File: src/rtl/pps_timebase_if.sv
// PPS timebase bundle: the qualified PPS strobe in, disciplined time and status out.
// The master modport is the timebase itself; the slave modport is the PPS source and consumers.
interface pps_timebase_if #(
    parameter int unsigned CNT_W = 32,
    parameter int unsigned SEC_W = 32
);
    logic             pps_valid;
    logic             sec_tick;
    logic [SEC_W-1:0] sec_count;
    logic [CNT_W-1:0] subsec_count;
    logic [CNT_W-1:0] period;
    logic             period_valid;
    logic             locked;
    logic             holdover;
    logic             pps_error;
    logic             pps_missing;

    modport master (
        input  pps_valid,
        output sec_tick,
        output sec_count,
        output subsec_count,
        output period,
        output period_valid,
        output locked,
        output holdover,
        output pps_error,
        output pps_missing
    );

    modport slave (
        output pps_valid,
        input  sec_tick,
        input  sec_count,
        input  subsec_count,
        input  period,
        input  period_valid,
        input  locked,
        input  holdover,
        input  pps_error,
        input  pps_missing
    );
endinterface

File: src/rtl/pps_timebase.sv
// PPS-disciplined timebase: measures PPS period, locks after consecutive good periods,
// and keeps seconds/sub-second counters, free-running in holdover when PPS disappears.
module pps_timebase #(
    parameter int unsigned CLK_FREQ     = 100000000,
    parameter int unsigned TOL          = 1000,
    parameter int unsigned LOCK_COUNT   = 3,
    parameter int unsigned HOLDOVER_SEC = 10,
    parameter int unsigned CNT_W        = 32,
    parameter int unsigned SEC_W        = 32
) (
    input logic            clk,
    input logic            rst_n,
    pps_timebase_if.master pps_if
);
    localparam int unsigned GoodW = $clog2(LOCK_COUNT + 1);
    localparam int unsigned HoldW = $clog2(HOLDOVER_SEC + 1);

    localparam logic [CNT_W-1:0] PerMin    = CNT_W'(CLK_FREQ - TOL);
    localparam logic [CNT_W-1:0] PerMax    = CNT_W'(CLK_FREQ + TOL);
    localparam logic [CNT_W-1:0] SecLast   = CNT_W'(CLK_FREQ - 1);
    localparam logic [CNT_W-1:0] HoldPhase = CNT_W'(TOL + 1);
    localparam logic [GoodW-1:0] GoodLock  = GoodW'(LOCK_COUNT);
    localparam logic [HoldW-1:0] HoldLast  = HoldW'(HOLDOVER_SEC);

    typedef enum logic [1:0] {StIdle, StAcq, StLocked, StHoldover} state_e;

    state_e           state_q, state_d;
    logic [CNT_W-1:0] cnt_q, cnt_d;
    logic [CNT_W-1:0] period_q, period_d;
    logic [GoodW-1:0] good_q, good_d;
    logic [HoldW-1:0] hold_q, hold_d;
    logic [SEC_W-1:0] sec_count_q, sec_count_d;
    logic             sec_tick_q, sec_tick_d;
    logic             period_valid_q, period_valid_d;
    logic             pps_error_q, pps_error_d;
    logic             pps_missing_q, pps_missing_d;
    logic             locked_q, locked_d;
    logic             holdover_q, holdover_d;

    logic [CNT_W-1:0] meas;
    logic [GoodW-1:0] good_inc;
    logic             pps, meas_good, timeout;

    assign pps       = pps_if.pps_valid;
    assign meas      = cnt_q + CNT_W'(1);
    assign meas_good = (meas >= PerMin) && (meas <= PerMax);
    assign timeout   = (cnt_q == PerMax);
    assign good_inc  = good_q + GoodW'(1);

    always_comb begin
        state_d        = state_q;
        cnt_d          = cnt_q;
        period_d       = period_q;
        good_d         = good_q;
        hold_d         = hold_q;
        sec_tick_d     = 1'b0;
        period_valid_d = 1'b0;
        pps_error_d    = 1'b0;
        pps_missing_d  = 1'b0;

        unique case (state_q)
            StIdle: begin
                cnt_d = '0;
                if (pps) begin
                    state_d = StAcq;
                    good_d  = '0;
                end
            end
            StAcq: begin
                cnt_d = cnt_q + CNT_W'(1);
                if (pps) begin
                    period_d       = meas;
                    period_valid_d = 1'b1;
                    cnt_d          = '0;
                    if (meas_good) begin
                        good_d = good_inc;
                        if (good_inc == GoodLock) begin
                            state_d    = StLocked;
                            sec_tick_d = 1'b1;
                        end
                    end else begin
                        pps_error_d = 1'b1;
                        good_d      = '0;
                    end
                end else if (timeout) begin
                    pps_missing_d = 1'b1;
                    state_d       = StIdle;
                    cnt_d         = '0;
                    good_d        = '0;
                end
            end
            StLocked: begin
                cnt_d = cnt_q + CNT_W'(1);
                if (pps) begin
                    period_d       = meas;
                    period_valid_d = 1'b1;
                    cnt_d          = '0;
                    if (meas_good) begin
                        sec_tick_d = 1'b1;
                    end else begin
                        pps_error_d = 1'b1;
                        state_d     = StAcq;
                        good_d      = '0;
                    end
                end else if (timeout) begin
                    // The missed second is still ticked; cnt keeps the nominal phase.
                    pps_missing_d = 1'b1;
                    sec_tick_d    = 1'b1;
                    hold_d        = HoldW'(1);
                    cnt_d         = HoldPhase;
                    state_d       = StHoldover;
                end
            end
            StHoldover: begin
                if (pps) begin
                    state_d = StAcq;
                    cnt_d   = '0;
                    good_d  = '0;
                    hold_d  = '0;
                end else if (cnt_q == SecLast) begin
                    cnt_d = '0;
                    if (hold_q == HoldLast) begin
                        state_d = StIdle;
                        hold_d  = '0;
                    end else begin
                        sec_tick_d = 1'b1;
                        hold_d     = hold_q + HoldW'(1);
                    end
                end else begin
                    cnt_d = cnt_q + CNT_W'(1);
                end
            end
            default: begin
                state_d = StIdle;
                cnt_d   = '0;
            end
        endcase

        sec_count_d = sec_count_q + SEC_W'(sec_tick_d);
        locked_d    = (state_d == StLocked);
        holdover_d  = (state_d == StHoldover);
    end

    always_ff @(posedge clk or negedge rst_n) begin
        if (!rst_n) begin
            state_q        <= StIdle;
            cnt_q          <= '0;
            period_q       <= '0;
            good_q         <= '0;
            hold_q         <= '0;
            sec_count_q    <= '0;
            sec_tick_q     <= 1'b0;
            period_valid_q <= 1'b0;
            pps_error_q    <= 1'b0;
            pps_missing_q  <= 1'b0;
            locked_q       <= 1'b0;
            holdover_q     <= 1'b0;
        end else begin
            state_q        <= state_d;
            cnt_q          <= cnt_d;
            period_q       <= period_d;
            good_q         <= good_d;
            hold_q         <= hold_d;
            sec_count_q    <= sec_count_d;
            sec_tick_q     <= sec_tick_d;
            period_valid_q <= period_valid_d;
            pps_error_q    <= pps_error_d;
            pps_missing_q  <= pps_missing_d;
            locked_q       <= locked_d;
            holdover_q     <= holdover_d;
        end
    end

    assign pps_if.sec_tick     = sec_tick_q;
    assign pps_if.sec_count    = sec_count_q;
    assign pps_if.subsec_count = cnt_q;
    assign pps_if.period       = period_q;
    assign pps_if.period_valid = period_valid_q;
    assign pps_if.locked       = locked_q;
    assign pps_if.holdover     = holdover_q;
    assign pps_if.pps_error    = pps_error_q;
    assign pps_if.pps_missing  = pps_missing_q;

endmodule
File: src/flat_wrapper.sv
// flat-port wrapper written by rule: the top's interface ports become plain ports
module pps_timebase_flat 
#(
    parameter int unsigned CLK_FREQ     = 100000000,
    parameter int unsigned TOL          = 1000,
    parameter int unsigned LOCK_COUNT   = 3,
    parameter int unsigned HOLDOVER_SEC = 10,
    parameter int unsigned CNT_W        = 32,
    parameter int unsigned SEC_W        = 32
)
  (clk, rst_n, pps_if_pps_valid, pps_if_sec_tick, pps_if_sec_count, pps_if_subsec_count, pps_if_period, pps_if_period_valid, pps_if_locked, pps_if_holdover, pps_if_pps_error, pps_if_pps_missing);
  pps_timebase_if #(.CNT_W(CNT_W), .SEC_W(SEC_W)) pps_if_i ();
  input logic clk;
  input logic rst_n;
  input wire logic [$bits(pps_if_i.pps_valid)-1:0] pps_if_pps_valid;
  output wire logic [$bits(pps_if_i.sec_tick)-1:0] pps_if_sec_tick;
  output wire logic [$bits(pps_if_i.sec_count)-1:0] pps_if_sec_count;
  output wire logic [$bits(pps_if_i.subsec_count)-1:0] pps_if_subsec_count;
  output wire logic [$bits(pps_if_i.period)-1:0] pps_if_period;
  output wire logic [$bits(pps_if_i.period_valid)-1:0] pps_if_period_valid;
  output wire logic [$bits(pps_if_i.locked)-1:0] pps_if_locked;
  output wire logic [$bits(pps_if_i.holdover)-1:0] pps_if_holdover;
  output wire logic [$bits(pps_if_i.pps_error)-1:0] pps_if_pps_error;
  output wire logic [$bits(pps_if_i.pps_missing)-1:0] pps_if_pps_missing;
  assign pps_if_i.pps_valid = pps_if_pps_valid;
  assign pps_if_sec_tick = pps_if_i.sec_tick;
  assign pps_if_sec_count = pps_if_i.sec_count;
  assign pps_if_subsec_count = pps_if_i.subsec_count;
  assign pps_if_period = pps_if_i.period;
  assign pps_if_period_valid = pps_if_i.period_valid;
  assign pps_if_locked = pps_if_i.locked;
  assign pps_if_holdover = pps_if_i.holdover;
  assign pps_if_pps_error = pps_if_i.pps_error;
  assign pps_if_pps_missing = pps_if_i.pps_missing;
  pps_timebase #(.CLK_FREQ(CLK_FREQ), .TOL(TOL), .LOCK_COUNT(LOCK_COUNT), .HOLDOVER_SEC(HOLDOVER_SEC), .CNT_W(CNT_W), .SEC_W(SEC_W)) u_core (.clk(clk), .rst_n(rst_n), .pps_if(pps_if_i));
endmodule
File: config.mk
export PLATFORM = asap7
export DESIGN_NAME = pps_timebase_flat
export DESIGN_NICKNAME = d
export VERILOG_FILES = /design/src/rtl/pps_timebase_if.sv /design/src/rtl/pps_timebase.sv /design/src/flat_wrapper.sv
export SDC_FILE = /design/constraint.sdc
export NUM_CORES = 1
export LEC_CHECK = 0
export BUFFER_PORTS_ARGS = -buffer_cell BUFx2_ASAP7_75t_R
export CAP_MARGIN = 20
export CORE_ASPECT_RATIO = 1.25
export CORE_MARGIN = 1
export CORE_UTILIZATION = 52
export CORNER = TC
export DETAILED_ROUTE_END_ITERATION = 10
export MAX_ROUTING_LAYER = M5
export PLACE_DENSITY = 0.78
export SYNTH_ARGS = -nofsm -noshare
export SYNTH_HDL_FRONTEND = slang
export SYNTH_SLANG_ARGS = --single-unit
File: constraint.sdc
# times in ps, capacitances in fF
create_clock -name clk -period 510 [get_ports clk]
set_clock_uncertainty 10 [all_clocks]
set_input_delay 76.5 -clock clk [delete_from_list [all_inputs] [get_ports clk]]
set_output_delay 76.5 -clock clk [all_outputs]
set_load 2 [all_outputs]
==> results of run 1 <==
==> area by class of cell <==
cell class	count	share of cell area (%)
repair buffers	167	12.0
well taps	108	2.81
multi-input cells	384	37.3
flip-flops and latches	110	37.3
clock inverters	5	0.456
clock buffers	11	1.07
inverters	123	4.81
tie cells	110	4.30
==> what timing repair did <==
action	in CTS	in global routing
resized for setup	0	10
endpoints found under the hold margin	0	0
gates cloned	1	1
setup buffers	3	6
setup endpoints to repair	4	12
pin swaps	7	27
==> through the flow <==
| step | TNS (ps) | util, % | area (um^2) | total power, mW |
|---|---|---|---|---|
| after floorplan | -1146 | - | 94.5 | 0.271 |
| after global placement | -1.75 | 63.7 | 108 | 0.292 |
| after detailed placement | -9.64 | 63.7 | 108 | 0.293 |
| after CTS | 0 | 65.0 | 111 | 0.427 |
| after global routing | -121 | 65.8 | 112 | 0.441 |
| final | -6.93 | 65.8 | 112 | 0.426 |
==> worst register-to-register path: stages (launching register included) <==
cell and delay, ps:
DFFASRHQNx1 66, OR5x1 53, OR3x2 39, OR3x1 36
BUFx3 27, NOR3x2 13, XNOR2x2 36, OR5x1 54
OR3x1 41, OA31x2 37, OR5x1 53, XNOR2x2 32
==> flip-flops by register name, indices dropped and copies added, names as in the netlist <==
name / count
u_core.good_q: 2
u_core.hold_q: 4
u_core.pps_if.holdover: 1
u_core.pps_if.locked: 1
u_core.pps_if.period: 32
u_core.pps_if.period_valid: 1
u_core.pps_if.pps_error: 1
u_core.pps_if.pps_missing: 1
u_core.pps_if.sec_count: 32
u_core.pps_if.sec_tick: 1
u_core.pps_if.subsec_count: 32
u_core.state_q: 2
==> power breakdown <==
| part | internal [mW] | switching (mW) | total, mW |
|---|---|---|---|
| Clock | 0.0482 | 0.0891 | 0.137 |
| Sequential | 0.186 | 0.00936 | 0.195 |
| Combinational | 0.0366 | 0.0569 | 0.0935 |
==> path summary, 6_finish.rpt <==
kind / from / endpoint / slack (ps) / depth (start not counted)
setup / recovery: u_core.pps_if.subsec_count[4] / u_core.pps_if.sec_count[9] / -3 / 11
hold / removal: rst_n / u_core.pps_if.sec_tick / 21 / 1
hold reg to reg: u_core.hold_q[0] / u_core.hold_q[0] / 59 / 1
max in group asynchronous: rst_n / u_core.pps_if.subsec_count[13] / 353 / 2
min in group clk: pps_if_pps_valid / u_core.pps_if.period[0] / 47 / 3
setup reg to reg: u_core.pps_if.subsec_count[4] / u_core.pps_if.sec_count[9] / -3 / 11
==> cells by family after synthesis <==
group	synth area share, %
and+or+nand+nor	24.9
AOI/OAI and AO/OA	11.2
xor gates and xnor gates	9.30
buffers and inverters	7.97
DFF	46.6
other	0.0489
==> layer usage <==
layer  vias to the layer above  part of all wire (%)  global-route usage [%]
M4                          59                   9.9                    2.41
M6                           0                     0                       -
M3                         424                    51                    19.9
M1                        2494                     -                       -
M7                           -                     0                       -
M5                           0                   2.8                    2.80
M2                        3626                    36                    22.6
==> layout by cell type (no fill, tap or decap), types with 3 or more instances in the layout <==
cell and instances:
INVx1 123, TIEHIx1 110, OR4x1 29, BUFx4 9
BUFx6f 5, OR2x2 9, AND2x2 62, DFFASRHQNx1 110
XNOR2x2 39, AND4x1 15, AO21x1 57, AOI21x1 8
AND3x1 22, AND5x2 3, OA21x2 14, NOR2x1 22
OR5x1 13, NAND2x1 15, BUFx3 59, NOR3x1 5
BUFx2 104, OA31x2 3, XNOR2x1 10, OAI21x1 7
OR3x1 30
==> results.cfg, run 1 <==
[final_layout]
nFillCells = 910
final_cells = 1018
syn_to_final_growth_pct = 25.1
multi_input_area_um2 = 41.8
seqCellArea_um2 = 41.7
drive_above_1_share_pct = 35.7
n_antenna_cell = 0
fin_nets = 908

[place]
io_buffer_count = 104
place.gp.congestion = 0.629
pre_cts_ws_ps = -4.89
placed_cells = 991
dp.final_hpwl_um = 1360

[timing]
hold_viol_final = 0
final.period_utilization_pct = 101
max-slew-margin-rel_pct = 25.8
fin_ws_ps = -3.09
fmax_mhz = 1950
period_minus_slack_ps = 513
setup_violations = 4
rsz0062_at_grt = yes
worst_pin_slew_ps = 237
holdWs_ps = 20.8
drv_slew = 0

[synthesis]
yosys_warnings = 1
synth-seq-cells = 110
yosysUniqueCellTypes = 32
synth.yosys.seq_area_share_pct = 46.6
syn-mean-instance-area_um2 = 0.140
async_flop_share_pct = 100
synth_commonest_cells = 123 x INVx1, 110 x DFFASRHQNx1, 64 x AND2x2
syn_inst = 637
netlist_area_um2 = 89.5
synth.most_common_cell = INVx1
synth_top_cells_by_area = DFFASRHQNx1 47%, XNOR2x2 7.0%, AND2x2 6.3%, INVx1 6.0%, AO21x1 5.6%
synth_top_area_share_pct = 46.6
ys.flop_type = DFFASRHQNx1
yosysTopAreaCell = DFFASRHQNx1

[route]
drt-total-wl_um = 1830
post-route-drc-count = 0
drtIter0Drc = 125
wl_m3_um = 932
wire_per_inst_um = 1.79
drt-vias-per-instance = 6.49
first_pass_iters = 3
ant_nets = 0
route.m4.wl_um = 181
wl_m2_um = 662
vias = 6603

[grt]
grt_pass1_wl_um = 2920
track_usage_pct = 12.7
grt_pass1_vias = 6023
overflow = 0
grt_max_degree = 70

[setup_path]
crit_required_ps = 551
startpoint_type = flop
cp_cell_sequence = OR5x1, OR3x2, OR3x1, BUFx3, NOR3x2, XNOR2x2, OR5x1, OR3x1, OA31x2, OR5x1, XNOR2x2
crit_path_max_incr_delay_ps = 66
arrival_ps = 554
worst-path-max-fanout = 7
critPathKind = flop to flop
critPathMostFrequentCell = OR5x1
end_kind = flop
cp_top_family = simple AND/OR/NAND/NOR gates
crit_buf_inv = 1
slowest_stage = DFFASRHQNx1

[cts]
postCtsHoldBufs = 0
clk_pin_slew_ps = 33
cts_sinks = 110
cts_tree = built
cts_inserted_buffers = 9
clk_latency_ps = 69
cts_root_buffer = BUFx4
clockBufferDepth = 2
ctsHtreeMaxLevel = 3

[floorplanning]
core_um2 = 170
initial_core_util_pct = 52.6
num_rows = 54
die_area_um2 = 229
dieHeight_um = 16.7
io_pins = 105
die_x_um = 13.7

[status]
status = finished with violations
violations = setup timing

[hold_path]
hp-class = primary input to async pin

[power]
p_leak_nw = 99.7
p_per_area_nw_per_um2 = 3810
peakVddDrop_uv = 1670

[flow_run]
max_cap_violations = 0
Power figures use the tool's default switching activity.
==> run 2: changes to the inputs <==
--- a/config.mk
+++ b/config.mk
@@ -7,13 +7,15 @@
 export LEC_CHECK = 0
 export BUFFER_PORTS_ARGS = -buffer_cell BUFx2_ASAP7_75t_R
 export CAP_MARGIN = 20
+export CELL_PAD_IN_SITES_DETAIL_PLACEMENT = 1
+export CELL_PAD_IN_SITES_GLOBAL_PLACEMENT = 2
 export CORE_ASPECT_RATIO = 1.25
 export CORE_MARGIN = 1
-export CORE_UTILIZATION = 52
+export CORE_UTILIZATION = 35
 export CORNER = TC
 export DETAILED_ROUTE_END_ITERATION = 10
 export MAX_ROUTING_LAYER = M5
-export PLACE_DENSITY = 0.78
+export PLACE_DENSITY_LB_ADDON = 0.1
 export SYNTH_ARGS = -nofsm -noshare
 export SYNTH_HDL_FRONTEND = slang
 export SYNTH_SLANG_ARGS = --single-unit
==> run 2 against run 1 <==
The run still ends with setup timing unresolved. Via count is 0.23% lower. Setup slack worse by 6.4 ps. First-iteration DRC count is 4.8% lower. Register-to-register slack worse by 6 ps. Count of clock-buffer cells in the layout is 1 lower. Combinational power is 2% higher. Cell count is 3.2% higher.
==> results.cfg, run 2 (synthesis gave the netlist of run 1 again) <==
[status]
status = finished with violations
violations = setup timing

[timing]
rsz0062_at_grt = yes
max-slew-margin-rel_pct = 31.5
fin_ws_ps = -9.47
worst_pin_slew_ps = 219
final.period_utilization_pct = 102
hold_viol_final = 0
setup_tns_ps = -53.5
setup_violations = 11
fmax_mhz = 1930
drv_slew = 0
period_minus_slack_ps = 519

[power]
p_sw_uw = 155
p_per_area_nw_per_um2 = 3680
p_seq_share_pct = 46.8
power_uw = 417
switching_share_pct = 37.3
p_leak_nw = 102
p_int_uw = 261
peakVddDrop_uv = 1460
pwr-share-comb_pct = 22.8
clkPwrFrac_pct = 30.4

[route]
first_pass_iters = 3
wire_per_inst_um = 2.05
ant_nets = 0
vias = 6588
drt-vias-per-instance = 6.27
post-route-drc-count = 0
drt-total-wl_um = 2150
drtIter0Drc = 119

[place]
io_buffer_count = 104
place.gp.congestion = 0.597
dp.final_hpwl_um = 1650

[cts]
cts_tree = built
cts_inserted_buffers = 9
cts_sinks = 110
clockBufferDepth = 2
clk_pin_slew_ps = 33
clk_latency_ps = 70
cts_root_buffer = BUFx4
ctsHtreeMaxLevel = 3
postCtsHoldBufs = 0

[final_layout]
drive_above_1_share_pct = 36.4
nFillCells = 1672
final_cell_mix = 123 x INVx1, 110 x DFFASRHQNx1, 110 x TIEHIx1
final_common_cell = INVx1
fin_nets = 919
syn_to_final_growth_pct = 26.5
n_antenna_cell = 0

[setup_path]
arrival_ps = 563
end_kind = flop
critPathKind = flop to flop
cp-startpoint = u_core.pps_if.subsec_count[2]
startpoint_type = flop
r2r-start = u_core.pps_if.subsec_count[2]
crit_required_ps = 553
worst-path-max-fanout = 7
r2r_slack_ps = -9

[floorplanning]
num_rows = 65
die_area_um2 = 324
dieHeight_um = 19.9
core_um2 = 250
die_x_um = 16.3
initial_core_util_pct = 35.8
io_pins = 105

[flow_run]
max_cap_violations = 0

[grt]
grt_max_degree = 60
grt_pass1_wl_um = 3340
track_usage_pct = 10.6
grt_pass1_vias = 6341
overflow = 0

[hold_path]
hp-class = primary input to async pin
[run 2: metrics by stage]
step           setup slack, ps  hold WS [ps]  utilization (%)  cells  instance area (um^2)
6_report                 -9.47          11.0             45.2   1051                   113
4_1_cts                  -7.48          21.0             44.8   1043                   112
3_5_place_dp             -6.77          60.8             44.0   1024                   110
2_1_floorplan            -47.2          45.3                -    746                  94.5
3_3_place_gp             -1.56          60.1             44.0   1024                   110
5_1_grt                  -19.6          20.7             45.2   1051                   113
[run 2: final cells by class]
cell class	instances	area [um^2]	area share, %
clock buffer	10	0.991	0.876
clock inverter	6	0.452	0.399
inverter	123	5.38	4.75
multi-input combinational	384	41.6	36.8
sequential	110	41.7	36.8
tap	130	3.79	3.35
tie	110	4.81	4.25
timing repair buffer	178	14.4	12.7
[run 2: final timing paths]
path / endpoint / depth (start not counted)
setup / recovery: u_core.pps_if.sec_count[13] / 11
hold / removal: u_core.pps_if.sec_count[16] / 1
setup reg to reg: u_core.pps_if.sec_count[13] / 11
hold reg to reg: u_core.pps_if.period[11] / 2
max in group asynchronous: u_core.pps_if.subsec_count[15] / 2
min in group clk: u_core.good_q[1] / 3
[run 2: per-layer routing]
metal  part of all wire [%]  global-route usage [%]  routed length, um  vias to the layer above
M4                      5.6                    1.99                121                       63
M7                        0                       -                  0                        -
M1                        -                       -                  -                     2518
M6                        0                       -                  0                        0
M2                       40                    18.4                861                     3746
M3                       51                    16.9               1100                      261
M5                      3.3                    2.24                 71                        0
[run 2: power groups by stage]
stage / sequential, mW / combinational (mW) / clock [mW]
3_5_place_dp: 0.202 / 0.0956 / 0
2_1_floorplan: 0.200 / 0.0711 / 0
3_3_place_gp: 0.201 / 0.0951 / 0
6_report: 0.195 / 0.0951 / 0.127
4_1_cts: 0.195 / 0.0960 / 0.130
5_1_grt: 0.196 / 0.101 / 0.137
[run 2: timing repair]
item | in CTS | in global routing
resized for setup | 3 | 4
pin swaps | 20 | 24
setup endpoints to repair | 7 | 29
setup buffers | 1 | 8
gates cloned | 2 | 0
[run 2: critical path, cell delays in order (launching register included)]
cell	delay [ps]
DFFASRHQNx1	67
OR5x1	54
OR3x2	38
OR3x1	34
BUFx6f	24
OR4x1	40
XNOR2x1	25
OR4x1	46
OR3x1	39
OA31x2	37
OR5x1	55
XNOR2x2	32
